`src/rtl/div_pkg.sv`:
```
// Shared types and default widths for the sequential restoring divider.
package div_pkg;

   localparam int DW_DEF = 8;   // dividend / quotient width
   localparam int VW_DEF = 4;   // divisor / remainder width

   typedef enum logic [1:0] {
      IDLE = 2'd0,
      CALC = 2'd1,
      DONE = 2'd2
   } state_t;

   // Counter width able to hold the value dw (the number of quotient bits).
   function automatic int cnt_width(input int dw);
      return $clog2(dw + 1);
   endfunction

endpackage

```
`src/rtl/seq_restoring_divider_if.sv`:
```
// Operand / result handshake bundle of the sequential restoring divider.
// master = producer/consumer side, slave = divider side.
interface seq_restoring_divider_if
   import div_pkg::*;
#(
   parameter int DW = DW_DEF,
   parameter int VW = VW_DEF
);

   logic          in_valid;
   logic          in_ready;
   logic [DW-1:0] dividend;
   logic [VW-1:0] divisor;
   logic          out_valid;
   logic          out_ready;
   logic [DW-1:0] quotient;
   logic [VW-1:0] remainder;
   logic          div_zero;

   modport master (
      output in_valid, dividend, divisor, out_ready,
      input  in_ready, out_valid, quotient, remainder, div_zero
   );

   modport slave (
      input  in_valid, dividend, divisor, out_ready,
      output in_ready, out_valid, quotient, remainder, div_zero
   );

endinterface

```
`src/rtl/divider_check_mac.sv`:
```
// Result self-check: flags quotient*divisor + remainder != dividend.
// Only present when DIVIDER_SELFCHECK_EN is defined.
`ifdef DIVIDER_SELFCHECK_EN
module divider_check_mac
   import div_pkg::*;
#(
   parameter int DW = DW_DEF,
   parameter int VW = VW_DEF
) (
   input  logic [DW-1:0] quotient,
   input  logic [VW-1:0] divisor,
   input  logic [VW-1:0] remainder,
   input  logic [DW-1:0] dividend,
   input  logic          active,
   output logic          chk_err
);

   localparam int PW = DW + VW;

   logic [PW-1:0] recon;

   // Rebuild the dividend from the result and compare against the latched one.
   always_comb begin
      recon   = PW'(quotient) * PW'(divisor) + PW'(remainder);
      chk_err = active && (recon != PW'(dividend));
   end

endmodule
`endif

```
`src/rtl/seq_restoring_divider.sv`:
```
// Iterative restoring divider: one quotient bit per enabled clock,
// valid/ready handshake on operands and result.
// Optional DIVIDER_SELFCHECK_EN adds the chk_err output driven by
// divider_check_mac.
module seq_restoring_divider
   import div_pkg::*;
#(
   parameter int DW = DW_DEF,
   parameter int VW = VW_DEF
) (
   input  logic clk,
   input  logic rst_n,
   input  logic ena,
`ifdef DIVIDER_SELFCHECK_EN
   output logic chk_err,
`endif
   seq_restoring_divider_if.slave bus
);

   localparam int CW = cnt_width(DW);

   state_t        state_q, state_d;
   logic [VW:0]   r_q, r_d;        // partial remainder, one spare bit
   logic [DW-1:0] q_q, q_d;        // dividend shifts out, quotient shifts in
   logic [CW-1:0] cnt_q, cnt_d;
   logic [VW-1:0] dsr_q, dsr_d;    // latched divisor
   logic          dz_q, dz_d;

   logic [VW+1:0] trial;
   logic [VW:0]   diff;
   logic          fits;
   logic          done;

   // Trial subtraction: shift in the next dividend bit and test against divisor.
   always_comb begin
      trial = {r_q, q_q[DW-1]};
      fits  = (trial >= {2'b00, dsr_q});
      diff  = trial[VW:0] - {1'b0, dsr_q};
   end

   // Next-state logic for FSM and datapath registers; ena=0 holds everything.
   always_comb begin
      // NOTE: every output gets its hold value first so no path infers a latch.
      state_d = state_q;
      r_d     = r_q;
      q_d     = q_q;
      cnt_d   = cnt_q;
      dsr_d   = dsr_q;
      dz_d    = dz_q;
      if (ena) begin
         case (state_q)
            IDLE: begin
               if (bus.in_valid) begin
                  dsr_d = bus.divisor;
                  r_d   = '0;
                  if (bus.divisor == '0) begin
                     state_d = DONE;
                     q_d     = '1;
                     dz_d    = 1'b1;
                     cnt_d   = '0;
                  end else begin
                     state_d = CALC;
                     q_d     = bus.dividend;
                     dz_d    = 1'b0;
                     cnt_d   = CW'(DW);
                  end
               end
            end
            CALC: begin
               r_d   = fits ? diff : trial[VW:0];
               q_d   = {q_q[DW-2:0], fits};
               cnt_d = cnt_q - CW'(1);
               if (cnt_q == CW'(1)) state_d = DONE;
            end
            DONE: begin
               if (bus.out_ready) state_d = IDLE;
            end
            default: state_d = IDLE;
         endcase
      end
   end

   // State and datapath registers with asynchronous reset.
   always_ff @(posedge clk or negedge rst_n) begin
      // NOTE: sequential state uses non-blocking assignment so all flops update together.
      if (!rst_n) begin
         state_q <= IDLE;
         r_q     <= '0;
         q_q     <= '0;
         cnt_q   <= '0;
         dsr_q   <= '0;
         dz_q    <= 1'b0;
      end else begin
         state_q <= state_d;
         r_q     <= r_d;
         q_q     <= q_d;
         cnt_q   <= cnt_d;
         dsr_q   <= dsr_d;
         dz_q    <= dz_d;
      end
   end

   assign done          = (state_q == DONE);
   assign bus.in_ready  = (state_q == IDLE);
   assign bus.out_valid = done;
   assign bus.quotient  = done ? q_q : '0;
   assign bus.remainder = done ? r_q[VW-1:0] : '0;
   assign bus.div_zero  = done & dz_q;

`ifdef DIVIDER_SELFCHECK_EN
   logic [DW-1:0] dvd_q;

   // Keep the accepted dividend for the reconstruction check.
   always_ff @(posedge clk or negedge rst_n) begin
      if (!rst_n)                                   dvd_q <= '0;
      else if (ena && bus.in_ready && bus.in_valid) dvd_q <= bus.dividend;
   end

   divider_check_mac #(
      .DW (DW),
      .VW (VW)
   ) u_check_mac (
      .quotient  (q_q),
      .divisor   (dsr_q),
      .remainder (r_q[VW-1:0]),
      .dividend  (dvd_q),
      .active    (done && !dz_q),
      .chk_err   (chk_err)
   );
`endif

endmodule

```
`src/flat_wrapper.sv`:
```
// flat-port wrapper written by rule: the top's interface ports become plain ports
module seq_restoring_divider_flat import div_pkg::*;
#(
   parameter int DW = DW_DEF,
   parameter int VW = VW_DEF
)
  (clk, rst_n, ena, bus_in_valid, bus_dividend, bus_divisor, bus_out_ready, bus_in_ready, bus_out_valid, bus_quotient, bus_remainder, bus_div_zero);
  seq_restoring_divider_if #(.DW(DW), .VW(VW)) bus_i ();
  input  logic clk;
  input  logic rst_n;
  input  logic ena;
  input wire logic [$bits(bus_i.in_valid)-1:0] bus_in_valid;
  input wire logic [$bits(bus_i.dividend)-1:0] bus_dividend;
  input wire logic [$bits(bus_i.divisor)-1:0] bus_divisor;
  input wire logic [$bits(bus_i.out_ready)-1:0] bus_out_ready;
  output wire logic [$bits(bus_i.in_ready)-1:0] bus_in_ready;
  output wire logic [$bits(bus_i.out_valid)-1:0] bus_out_valid;
  output wire logic [$bits(bus_i.quotient)-1:0] bus_quotient;
  output wire logic [$bits(bus_i.remainder)-1:0] bus_remainder;
  output wire logic [$bits(bus_i.div_zero)-1:0] bus_div_zero;
  assign bus_i.in_valid = bus_in_valid;
  assign bus_i.dividend = bus_dividend;
  assign bus_i.divisor = bus_divisor;
  assign bus_i.out_ready = bus_out_ready;
  assign bus_in_ready = bus_i.in_ready;
  assign bus_out_valid = bus_i.out_valid;
  assign bus_quotient = bus_i.quotient;
  assign bus_remainder = bus_i.remainder;
  assign bus_div_zero = bus_i.div_zero;
  seq_restoring_divider #(.DW(DW), .VW(VW)) u_core (.clk(clk), .rst_n(rst_n), .ena(ena), .bus(bus_i));
endmodule
```
`config.mk`:
```
export PLATFORM = asap7
export DESIGN_NAME = seq_restoring_divider_flat
export DESIGN_NICKNAME = d
export VERILOG_FILES = /design/src/rtl/div_pkg.sv /design/src/rtl/seq_restoring_divider_if.sv /design/src/rtl/divider_check_mac.sv /design/src/rtl/seq_restoring_divider.sv /design/src/flat_wrapper.sv
export SDC_FILE = /design/constraint.sdc
export NUM_CORES = 1
export LEC_CHECK = 0
export ABC_AREA = 0
export BUFFER_PORTS_ARGS = -buffer_cell BUFx3_ASAP7_75t_R
export CAP_MARGIN = 15
export CORE_AREA = 0.5 0.5 8.5 8.7
export CORNER = WC
export CTS_CLUSTER_SIZE = 16
export DETAILED_ROUTE_END_ITERATION = 8
export DIE_AREA = 0 0 9 9.2
export HOLD_SLACK_MARGIN = 2.0
export SLEW_MARGIN = 30
export SYNTH_ARGS = -nofsm -noshare
export SYNTH_HDL_FRONTEND = slang
export SYNTH_SLANG_ARGS = --single-unit
```
`constraint.sdc`:
```
# times in ps, capacitances in fF
create_clock -name clk -period 890 [get_ports clk]
set_input_delay 133.5 -clock clk [delete_from_list [all_inputs] [get_ports clk]]
set_output_delay 133.5 -clock clk [all_outputs]
set_load 2 [all_outputs]
```
Word-level counts from Yosys, hierarchy flattened
Cells that the tools add are included.
{"block": "classes", "bitwise": 1, "addsub": 2, "eq_ne": 6, "n_mux": 17, "mul": 0, "order_cmp": 1, "n_div": 0, "n_reduce_logical": 6, "shifts": 0}
{"operator": "2-to-1 mux 8 bit", "n": 3}
{"operator": "one-hot mux 8 bit (2 select lines)", "n": 1}
{"operator": "2-to-1 mux 4 bit", "n": 3}
{"operator": "2-to-1 mux 5 bit", "n": 2}
{"operator": "one-hot mux 5 bit (2 select lines)", "n": 1}
{"operator": "2-to-1 mux 2 bit", "n": 4}
{"operator": "one-hot mux 4 bit (2 select lines)", "n": 1}
{"operator": "greater-or-equal comparator 6 x 4 -> 1 bit", "n": 1}
{"operator": "one-hot mux 2 bit (3 select lines)", "n": 1}
{"operator": "AND reduction 3 bit", "n": 2}
{"operator": "subtractor 5 x 4 -> 5 bit", "n": 1}
{"operator": "equality test 4 x 1 -> 1 bit (second input constant)", "n": 1}
{"operator": "logical NOT 4 bit", "n": 1}
{"operator": "!= test 2 bit (second input constant)", "n": 2}
{"operator": "AND reduction 4 bit", "n": 1}
{"operator": "subtractor 4 x 1 -> 4 bit (second input constant)", "n": 1}
{"operator": "equality test 2 x 1 -> 1 bit (second input constant)", "n": 1}
{"operator": "equality test 2 bit (second input constant)", "n": 1}
{"operator": "logical NOT 2 bit", "n": 1}
{"operator": "!= test 2 x 1 -> 1 bit (second input constant)", "n": 1}
{"operator": "nonzero test 2 bit", "n": 1}
{"operator": "bitwise AND 1 bit", "n": 1}
{"operator": "2-to-1 mux 1 bit", "n": 1}
{"block": "word_totals", "register_bits": 24, "memories": 0, "latch_bits": 0, "rom_bits": 0, "ramBits": 0, "wordCells": 39}

Depth between registers and ports, before layout
Gate-level depths: netlist of the first run.
{"block": "depth", "word_depth": 4, "depth_mapped": 8, "depth_no_buf": 7}

Least setup slack after synthesis of the first run
Ideal clock, no wire load.
{"block": "synth_path", "path_kind": "reg2reg", "from": "register u_core.q_q[7]", "to": "register u_core.r_q[0]", "period_less_slack_ps": 437.1, "t_arrival_ps": 426.2, "stages_incl_launch_ff": 8, "path_buffers": 1, "path_slack_ps": 452.9, "setup_ps": 10.9, "cell_sequence": "DFFASRHQNx1 > AND2x2 > FAx1 > AOI21x1 > OA21x2 > OR3x1 > AO32x1 > BUFx3"}
{"block": "synth_via", "elab_chain_len": 3, "elab_cells_between_ends": 4, "cone_classes": "add/sub: 1; order compare: 1; mux: 2"}
{"element": "from (decl)", "line_no": "seq_restoring_divider.sv:24", "source": "logic [DW-1:0] q_q, q_d;"}
{"element": "from (signal assigned)", "line_no": "seq_restoring_divider.sv:96", "source": "q_q <= q_d;"}
{"element": "subtractor 5 x 4 -> 5 bit or greater-or-equal comparator 6 x 4 -> 1 bit (tied branches)", "line_no": "seq_restoring_divider.sv:38, seq_restoring_divider.sv:37"}
{"element": "2-to-1 mux 5 bit *", "line_no": "seq_restoring_divider.sv:70", "source": "r_d = fits ? diff : trial[VW:0];"}
{"element": "one-hot mux 5 bit (2 select lines) *", "line_no": "seq_restoring_divider.sv:51", "source": "case (state_q)"}
{"element": "to (signal assigned)", "line_no": "seq_restoring_divider.sv:95", "source": "r_q <= r_d;"}
{"element": "to (decl)", "line_no": "seq_restoring_divider.sv:23", "source": "logic [VW:0] r_q, r_d;"}
Every way passes the cells marked *; elsewhere a longest branch is shown, timed or not.
A chain may end at the register's enable or synchronous reset.

Final worst setup path of the first run
{"block": "layout_path", "from": "register u_core.state_q[1]", "to": "output port bus_quotient[7]"}
{"block": "layout_via", "elab_chain_len": 2}
{"element": "from (decl)", "line_no": "seq_restoring_divider.sv:22", "source": "state_t state_q, state_d;"}
{"element": "from (signal assigned)", "line_no": "seq_restoring_divider.sv:94", "source": "state_q <= state_d;"}
{"element": "equality test 2 bit", "line_no": "seq_restoring_divider.sv:103", "source": "assign done = (state_q == DONE);"}
{"element": "2-to-1 mux 8 bit", "line_no": "seq_restoring_divider.sv:106", "source": "assign bus.quotient = done ? q_q : '0;"}
{"element": "to (decl)", "line_no": "flat_wrapper.sv:18", "source": "output wire logic [$bits(bus_i.quotient)-1:0] bus_quotient;"}
No other way between the ends.

==> metrics.csv, run 1 <==
metric,value,unit
n_antenna_cell,0,
avgSynthCellArea,0.136,µm²
vias,1752,
h-tree-depth,1,
critical_path_class,reg2out,
wl_m2,200,µm
p_per_area,6010,nW/µm²
slowest_stage,DFFASRHQNx1,
layout.nets,237,
wire_per_inst,1.72,µm
core.rowCount,30,
relSlewSlack,48.9,%
die_h,9.20,µm
synthesis.area,23.0,µm²
fin_setup_tns,0,ps
slowest_delay,146,ps
cts_tree,done,
rr_startpoint,u_core.state_q[0],
syn_inst,170,
grt_pass1_vias,1680,
clkTransAtPathRegs,73,ps
yosys.cell_types.count,33,
ctsHoldBuffers,0,
synth.ff_latch_count,24,
wl_m3,237,µm
finalCritPeriodShare,65.0,%
drv_cap,0,
drive_gt1_share,32.1,%
cts-resized-gates,0,
dpl.hpwl,351,µm
worstSetupStartpointType,flop,
track_usage,7.45,%
ff2ff_setup_slack,412,ps
hp-class,in2async,
drtPass1Iterations,4,
coreArea,64.3,µm²
yosysTopAreaCellShare,39.5,%
synth_top_cell_by_area,DFFASRHQNx1,
final_hold_viol_count,0,
clock_path_buffers,2,
drc,0,
outcome,"complete, no violations",
p_leak,269,nW
cp-end-kind,primary output,
timing.hold.ws,53.9,ps
crit_chain,"INVx1, NAND2x1, NOR2x1, BUFx3",
irDropWorstVdd,1.14,mV
gp_congestion,0.525,
cp.arrival,445,ps
cts.root.buffer_cell,BUFx2,
ff2ff_path_depth,6,
die_w,9,µm
clock_latency,77,ps
overflow,0,
die_area,82.8,µm²
io_buffers,31,
num_io_pins,32,
drtIter0Drc,41,
postLayoutCoreUtil,43.4,%
tightestPinTransition,164,ps
maxSlewViolCount,0,
final-setup-viol-count,0,
viasPerCell,6.30,
synth_area_leaders,"DFFASRHQNx1 (39%), AO21x1 (6.5%), AND3x1 (6.1%), OA22x2 (3.8%), INVx1 (3.6%)",
rsz0062_at_grt,false,
yosys_warnings,1,
rr_endpoint,u_core.r_q[3],
skew,9.12,ps
grt_pass1_wl,783,µm
synth.yosys.seq_area_share,39.5,%
cts_sinks,24,
cts_setup_buffers,0,
cts-buffers-inserted,3,
max_freq,1730,MHz
grt_max_degree,25,
critPathRequiredTime,757,ps
postRouteAntennaNets,0,
drt_wl_total,479,µm
dr_wl_m4,36,µm
synthToLayoutAreaGrowth,21.1,%
worstPathMaxFanout,14,
start_util,35.8,%
period_needed,579,ps
## layer usage
metal / up-vias / part of all wire, % / global-route usage (%)
M1: 663 / - / -
M2: 985 / 42 / 18.7
M3: 91 / 49 / 14.7
M4: 13 / 7.5 / 1.59
M5: 0 / 1.3 / 1.42
M6: 0 / 0 / 0
M7: - / 0 / 0
## cell usage in the layout, fill, tap and decap left out
master,instances
OA211x2,5
AND4x1,1
OR4x1,1
DFFASRHQNx1,24
OA221x2,1
OAI21x1,5
AND2x4,1
AND3x1,16
NOR2x1,8
INVx1,19
BUFx3,31
OA22x2,6
OR3x1,6
AO22x2,1
AND2x2,7
FAx1,1
AO21x1,17
INVx3,3
AOI21x1,5
OA21x2,7
NAND2x1,9
INVx2,1
BUFx2,4
AO31x2,1
TIEHIx1,24
AND5x1,1
AO32x1,4
AOI22x1,1
OAI22x1,3
AO22x1,3
XNOR2x2,2
## registers in the layout, summed over array words and instances, names as in the netlist
signal and count:
u_core.dsr_q 4, u_core.state_q 2, u_core.q_q 8, u_core.cnt_q 4, u_core.dz_q 1, u_core.r_q 5
## Yosys cell counts
| cell | count |
|---|---|
| OR3x1 | 6 |
| AND2x4 | 1 |
| AO22x2 | 1 |
| BUFx2 | 6 |
| INVx3 | 2 |
| OA22x2 | 6 |
| OA221x2 | 1 |
| DFFASRHQNx1 | 24 |
| OA21x2 | 7 |
| BUFx3 | 3 |
| BUFx4f | 1 |
| TIEHIx1 | 1 |
| AO32x1 | 4 |
| AO21x1 | 17 |
| NAND2x1 | 9 |
| BUFx6f | 1 |
| OAI22x1 | 3 |
| AO22x1 | 3 |
| AND2x2 | 7 |
| AND3x1 | 16 |
| AND4x1 | 1 |
| INVx1 | 19 |
| AND5x1 | 1 |
| AOI21x1 | 5 |
| OR4x1 | 1 |
| FAx1 | 1 |
| AOI22x1 | 1 |
| INVx2 | 1 |
| OA211x2 | 5 |
| OAI21x1 | 5 |
| NOR2x1 | 8 |
| AO31x2 | 1 |
| XNOR2x2 | 2 |
## worst max-delay path by stage
stage,from,to,slack (ps),cells past startpoint
detailed placement,u_core.state_q[1],bus_quotient[7],411,4
CTS,u_core.state_q[1],bus_quotient[7],316,4
global route,u_core.state_q[1],bus_quotient[7],291,4
floorplan,u_core.q_q[7],u_core.r_q[0],453,7
finish,u_core.state_q[1],bus_quotient[7],311,4
global placement,u_core.state_q[1],bus_quotient[6],426,4
## cell families after synthesis
family | synth area share [%]
buffers and inverters | 8.67
AOI/OAI and AO/OA | 29.9
xor gates and xnor gates | 1.39
DFF | 39.5
and+or+nand+nor | 19.5
adders and majority gates | 0.886
other | 0.190
## worst max-delay path, delay by kind of cell, from the launching register on
| family | cells | cell delay, ps |
|---|---|---|
| flip-flops | 1 | 146 |
| buffers and inverters | 2 | 131 |
| AND/OR/NAND/NOR | 2 | 91 |
## metrics by stage
stage | setup slack [ps] | power (W) | area, µm² | instances
2_1_floorplan | 453 | 0.000142 | 24.0 | 193
3_3_place_gp | 426 | 0.000156 | 27.6 | 274
3_5_place_dp | 411 | 0.000157 | 27.6 | 274
4_1_cts | 316 | 0.000168 | 27.9 | 278
5_1_grt | 291 | 0.000175 | 27.9 | 278
6_report | 311 | 0.000168 | 27.9 | 278
## layout make-up
cell class	instances	area [µm²]
multi-input cells	112	11.9
flip-flops and latches	24	9.10
fillers	359	36.4
well taps	60	1.75
inverters	22	1.04
repair buffers	32	2.78
tie cells	24	1.05
clock buffers	3	0.219
clock inverters	1	0.0729
## power breakdown
group,internal (W),switching [W],leakage [nW]
Sequential,0.0000411,0.0000139,53.8
Clock,0.00000316,0.00000849,3.89
Combinational,0.0000495,0.0000515,211
Total,0.0000937,0.0000738,269
(Power assumes the default switching activity.)
==> run 2: changes to the inputs <==
- clock period: 890 -> 490 ps (I/O delays scaled with it)
==> run 2 against run 1 <==
Net effect: clock skew down 1.8 ps; first-iteration DRC count down 7.3%; final area up 0.78%; sequential share of layout area down 0.25 points; sequential cell count unchanged; power up 81%; worst setup slack worse by 270 ps; hold slack worse by 36 ps; die area unchanged; register-to-register slack worse by 350 ps; final cell count up 1.1%; critical endpoint is now bus_quotient[6]; highest routed layer unchanged.
==> metrics.csv, run 2 (synthesized netlist as in run 1, its figures left out) <==
metric,value,unit,change
die_h,9.20,µm,unchanged
outcome,"complete, no violations",,
wire_per_inst,1.64,µm,-4.8%
final-setup-viol-count,0,,unchanged
finalCritPeriodShare,91.4,%,
p_sw_share,43.3,%,-0.69 points
dpl.hpwl,338,µm,-3.8%
fin_setup_tns,0,ps,unchanged
m3_usage,14.4,%,-0.26 points
clock_path_buffers,2,,unchanged
hp-class,in2reg,,
worstSetupStartpointType,flop,,
layout_setup_ws,42.3,ps,-269 ps
synthToLayoutAreaGrowth,22.1,%,
comb_power_share,62.9,%,+2.6 points
hold_depth,2,,
grt_pass1_wl,756,µm,-3.4%
tightestPinTransition,162,ps,-1.76 ps
drv_cap,0,,unchanged
busiest_layer,M2,,
rr_endpoint,u_core.r_q[3],,
layout_commonest_cell,BUFx3,,
layout.nets,241,,+1.7%
cts-buffers-inserted,3,,unchanged
drtIter0Drc,38,,-7.3%
num_io_pins,32,,unchanged
skew,7.28,ps,-1.84 ps
intPower,0.000172,W,+83%
period_needed,448,ps,
drc,0,,unchanged
n_antenna_cell,0,,unchanged
cts_tree,done,,
relSlewSlack,49.5,%,+0.55 points
power.switching,0.000131,W,+78%
irDropWorstVdd,1.78,mV,+56%
postRouteAntennaNets,0,,unchanged
gp_congestion,0.512,,-2.6%
hold_end,u_core.dsr_q[2],,
cts_sinks,24,,unchanged
max_freq,2230,MHz,
h-tree-depth,1,,unchanged
maxSlewViolCount,0,,unchanged
start_util,35.8,%,unchanged
clock_latency,72,ps,-5 ps
top_register,u_core.q_q,,
track_usage,7.12,%,-0.34 points
cp-end-kind,primary output,,
core.rowCount,30,,unchanged
reg_top3,"u_core.q_q x8, u_core.r_q x5",,
critical_path_class,reg2out,,
rr_startpoint,u_core.dsr_q[0],,
rsz0062_at_grt,false,,
ff2ff_path_depth,7,,+1
largest_reg_flops,8,,unchanged
clkPwrFrac,6.0,%,-0.9 points
worstPathMaxFanout,14,,unchanged
critPathRequiredTime,417,ps,-340 ps
coreArea,64.3,µm²,unchanged
drtPass1Iterations,3,,-1
ff2ff_setup_slack,60,ps,-352 ps
final_hold_viol_count,0,,unchanged
clkTransAtPathRegs,63,ps,-10 ps
drive_gt1_share,33.0,%,+0.92 points
vias,1765,,+0.74%
cts.root.buffer_cell,BUFx2,,
timing.hold.ws,17.7,ps,-36.2 ps
p_per_area,10800,nW/µm²,+79%
grt_pass1_vias,1655,,-1.5%
die_w,9,µm,unchanged
min-delay-start,bus_divisor[2],,
grtUsagem4,1.84,%,+0.26 points
use_m2,17.1,%,-1.6 points
cts-resized-gates,0,,unchanged
p_leak,271,nW,+1.0%
io_buffers,31,,unchanged
cp.arrival,374,ps,-71 ps
drt_wl_total,461,µm,-3.8%
viasPerCell,6.28,,-0.33%
place_ws,67.8,ps,-343 ps
overflow,0,,unchanged
die_area,82.8,µm²,unchanged
mostFrequentLayoutCells,"BUFx3 (31), DFFASRHQNx1 (24), TIEHIx1 (24), INVx1 (19), AO21x1 (17)",,
grt_max_degree,25,,unchanged
pwr-share-seq,31.0,%,-1.8 points
run 2: repair_timing:
item	in CTS	in global routing
setup endpoints to repair	2	0
hold buffers	1	0
endpoints found under the hold margin	18	0
setup buffers	1	0
run 2: routing by layer:
| metal | up-vias | wire, µm |
|---|---|---|
| M1 | 670 | - |
| M2 | 993 | 189 |
| M3 | 87 | 231 |
| M4 | 15 | 33 |
| M5 | 0 | 8 |
| M6 | 0 | 0 |
| M7 | - | 0 |
run 2: how the worst max path moves through the flow:
stage / startpoint / to / slack [ps] / cells past startpoint
after floorplan: u_core.q_q[7] / u_core.r_q[0] / 53 / 7
after global placement: u_core.dsr_q[0] / u_core.r_q[3] / 75 / 7
after detailed placement: u_core.dsr_q[0] / u_core.r_q[3] / 68 / 7
after CTS: u_core.state_q[1] / bus_quotient[7] / 40 / 4
after global routing: u_core.state_q[1] / bus_quotient[6] / 19 / 4
final: u_core.state_q[1] / bus_quotient[6] / 42 / 4
run 2: power groups by stage:
stage	clock network (W)	registers, W	logic [W]
after floorplan	0	0.0000939	0.000164
after global placement	0	0.0000972	0.000188
after detailed placement	0	0.0000974	0.000188
after CTS	0.0000187	0.0000943	0.000191
after global routing	0.0000199	0.0000960	0.000201
final	0.0000183	0.0000940	0.000191
run 2: stage by stage:
step | area [µm²] | cells | utilization, % | power [W]
finish | 28.1 | 281 | 43.7 | 0.000303
global route | 28.1 | 281 | 43.7 | 0.000317
CTS | 28.1 | 281 | 43.7 | 0.000304
detailed placement | 27.8 | 276 | 43.2 | 0.000285
global placement | 27.8 | 276 | 43.2 | 0.000285
floorplan | 24.0 | 193 | - | 0.000258
run 2: layout make-up:
| class | count | area, µm² |
|---|---|---|
| clock buffer | 3 | 0.219 |
| fill | 374 | 36.2 |
| sequential | 24 | 9.10 |
| timing repair buffer | 36 | 3.08 |
| tie | 24 | 1.05 |
| inverter | 22 | 1.04 |
| tap | 60 | 1.75 |
| multi-input combinational | 112 | 11.9 |
run 2: worst max-delay path, cell delays in order (launching register included):
cell         delay [ps]
DFFASRHQNx1         103
INVx1                85
NAND2x1              52
NOR2x1               27
BUFx3                34
==> run 3: changes to the inputs <==
- BUFFER_PORTS_ARGS: -buffer_cell BUFx3_ASAP7_75t_R -> -buffer_cell BUFx2_ASAP7_75t_R
- clock period: 490 -> 578 ps (I/O delays scaled with it)
==> run 3 against run 2 <==
Net effect: power shrank 17%; clock skew shrank 0.79 ps; sequential cell count is the same; critical path type unchanged; largest cell class unchanged; largest power group unchanged; highest routed layer unchanged.
==> metrics.csv, run 3 (synthesized netlist as in run 1, its figures left out) <==
metric,value,unit,change
outcome,"complete, no violations",,
m3_usage,15.5,%,+1.1 points
h-tree-depth,1,,unchanged
top_register,u_core.q_q,,
die_h,9.20,µm,unchanged
cp-startpoint,u_core.state_q[1],,
ff2ff_setup_slack,128,ps,+68 ps
place_ws,133,ps,+65.5 ps
cts.root.buffer_cell,BUFx2,,
p_leak,247,nW,-9.1%
path_depth,4,,unchanged
grt_pass1_vias,1671,,+0.97%
period_needed,533,ps,
relSlewSlack,47.7,%,-1.8 points
maxSlewViolCount,0,,unchanged
tightestPinTransition,167,ps,+5.74 ps
num_io_pins,32,,unchanged
slowest_delay,144,ps,+40 ps
busiest_layer,M2,,
vias,1714,,-2.9%
rr_endpoint,u_core.r_q[3],,
critical_path_class,reg2out,,
layout_setup_ws,45.1,ps,+2.81 ps
n_antenna_cell,0,,unchanged
final_hold_viol_count,0,,unchanged
hp-class,in2async,,
largest_reg_flops,8,,unchanged
postRouteAntennaNets,0,,unchanged
worstPathMaxFanout,14,,unchanged
irDropWorstVdd,1.72,mV,-3.4%
clock_path_buffers,2,,unchanged
coreArea,64.3,µm²,unchanged
layout.nets,237,,-1.7%
cts-buffers-inserted,3,,unchanged
cts_tree,done,,
slowest_stage,DFFASRHQNx1,,
ff2ff_path_depth,5,,-2
cts-resized-gates,0,,unchanged
cp-end-kind,primary output,,
reg_top3,"u_core.q_q x8, u_core.r_q x5",,
use_m2,16.9,%,-0.12 points
drtIter0Drc,36,,-5.3%
die_area,82.8,µm²,unchanged
cp.buffers_inverters,2,,unchanged
worstSetupStartpointType,flop,,
grtUsagem4,1.23,%,-0.61 points
dpl.hpwl,353,µm,+4.5%
cts_setup_buffers,0,,-1
cts_sinks,24,,unchanged
die_w,9,µm,unchanged
wire_per_inst,1.69,µm,+3.0%
cp-endpoint,bus_quotient[7],,
drc,0,,unchanged
mostFrequentLayoutCells,"BUFx2 (35), DFFASRHQNx1 (24), TIEHIx1 (24), INVx1 (19), AO21x1 (17)",,
p_per_area,9180,nW/µm²,-15%
critical-path-top-delay-family,flip-flops,,
critPathRequiredTime,491,ps,+75 ps
drv_cap,0,,unchanged
crit_chain,"INVx1, NAND2x1, NOR2x1, BUFx2",,
viasPerCell,6.19,,-1.5%
postLayoutCoreUtil,42.6,%,-1.2 points
clock_latency,72,ps,about the same
rsz0062_at_grt,false,,
max_freq,1880,MHz,
gp_congestion,0.517,,+0.90%
fin_setup_tns,0,ps,unchanged
grt_max_degree,25,,unchanged
cp.arrival,446,ps,+72 ps
skew,6.49,ps,-0.789 ps
drt_wl_total,468,µm,+1.5%
ctsHoldBuffers,0,,-1
rr_startpoint,u_core.state_q[1],,
grt_pass1_wl,775,µm,+2.5%
start_util,35.8,%,unchanged
finalCritPeriodShare,92.2,%,
clkTransAtPathRegs,60,ps,-3 ps
drive_gt1_share,31.8,%,-1.2 points
layout_commonest_cell,BUFx2,,
io_buffers,31,,unchanged
final-setup-viol-count,0,,unchanged
overflow,0,,unchanged
core.rowCount,30,,unchanged
drtPass1Iterations,3,,unchanged
track_usage,7.30,%,+0.18 points
synthToLayoutAreaGrowth,18.9,%,
==> run 3: cell count changes in the layout (fill, tap and decap cells not counted) <==
cell	previous run	this run
BUFx2	8	35
BUFx3	31	0
==> run 3: area by class of cell <==
type                    instances  area [µm²]
repair buffers                 32        2.33
well taps                      60        1.75
inverters                      22        1.04
tie cells                      24        1.05
fillers                       353        36.9
multi-input cells             112        11.9
flip-flops and latches         24        9.10
clock buffers                   3       0.219
==> run 3: worst min path at each step <==
stage | depth (start not counted) | to | startpoint
3_5_place_dp | 1 | u_core.cnt_q[3] | u_core.cnt_q[3]
6_report | 1 | u_core.cnt_q[3] | rst_n
3_3_place_gp | 1 | u_core.cnt_q[3] | u_core.cnt_q[3]
5_1_grt | 1 | u_core.cnt_q[0] | rst_n
4_1_cts | 1 | u_core.cnt_q[0] | rst_n
2_1_floorplan | 0 | u_core.cnt_q[0] | rst_n
==> run 3: power by group <==
group	internal, W	total [W]	switching, W
registers	0.0000633	0.0000847	0.0000214
clock network	0.00000423	0.0000154	0.0000112
logic	0.0000727	0.000151	0.0000785
total	0.000140	0.000251	0.000111
==> run 3: layer usage <==
metal  wire (µm)  vias up
M7             0        -
M6             0        0
M5             9        0
M4            26       16
M3           246       84
M2           186      952
M1             -      662
==> run 3: through the flow <==
stage	instance area (µm²)	cells	hold WS [ps]	total power [W]
2_1_floorplan	24.0	193	58.5	0.000218
3_3_place_gp	27.2	274	90.3	0.000236
3_5_place_dp	27.2	274	92.9	0.000237
4_1_cts	27.4	277	31.3	0.000252
5_1_grt	27.4	277	31.9	0.000263
6_report	27.4	277	30.1	0.000251
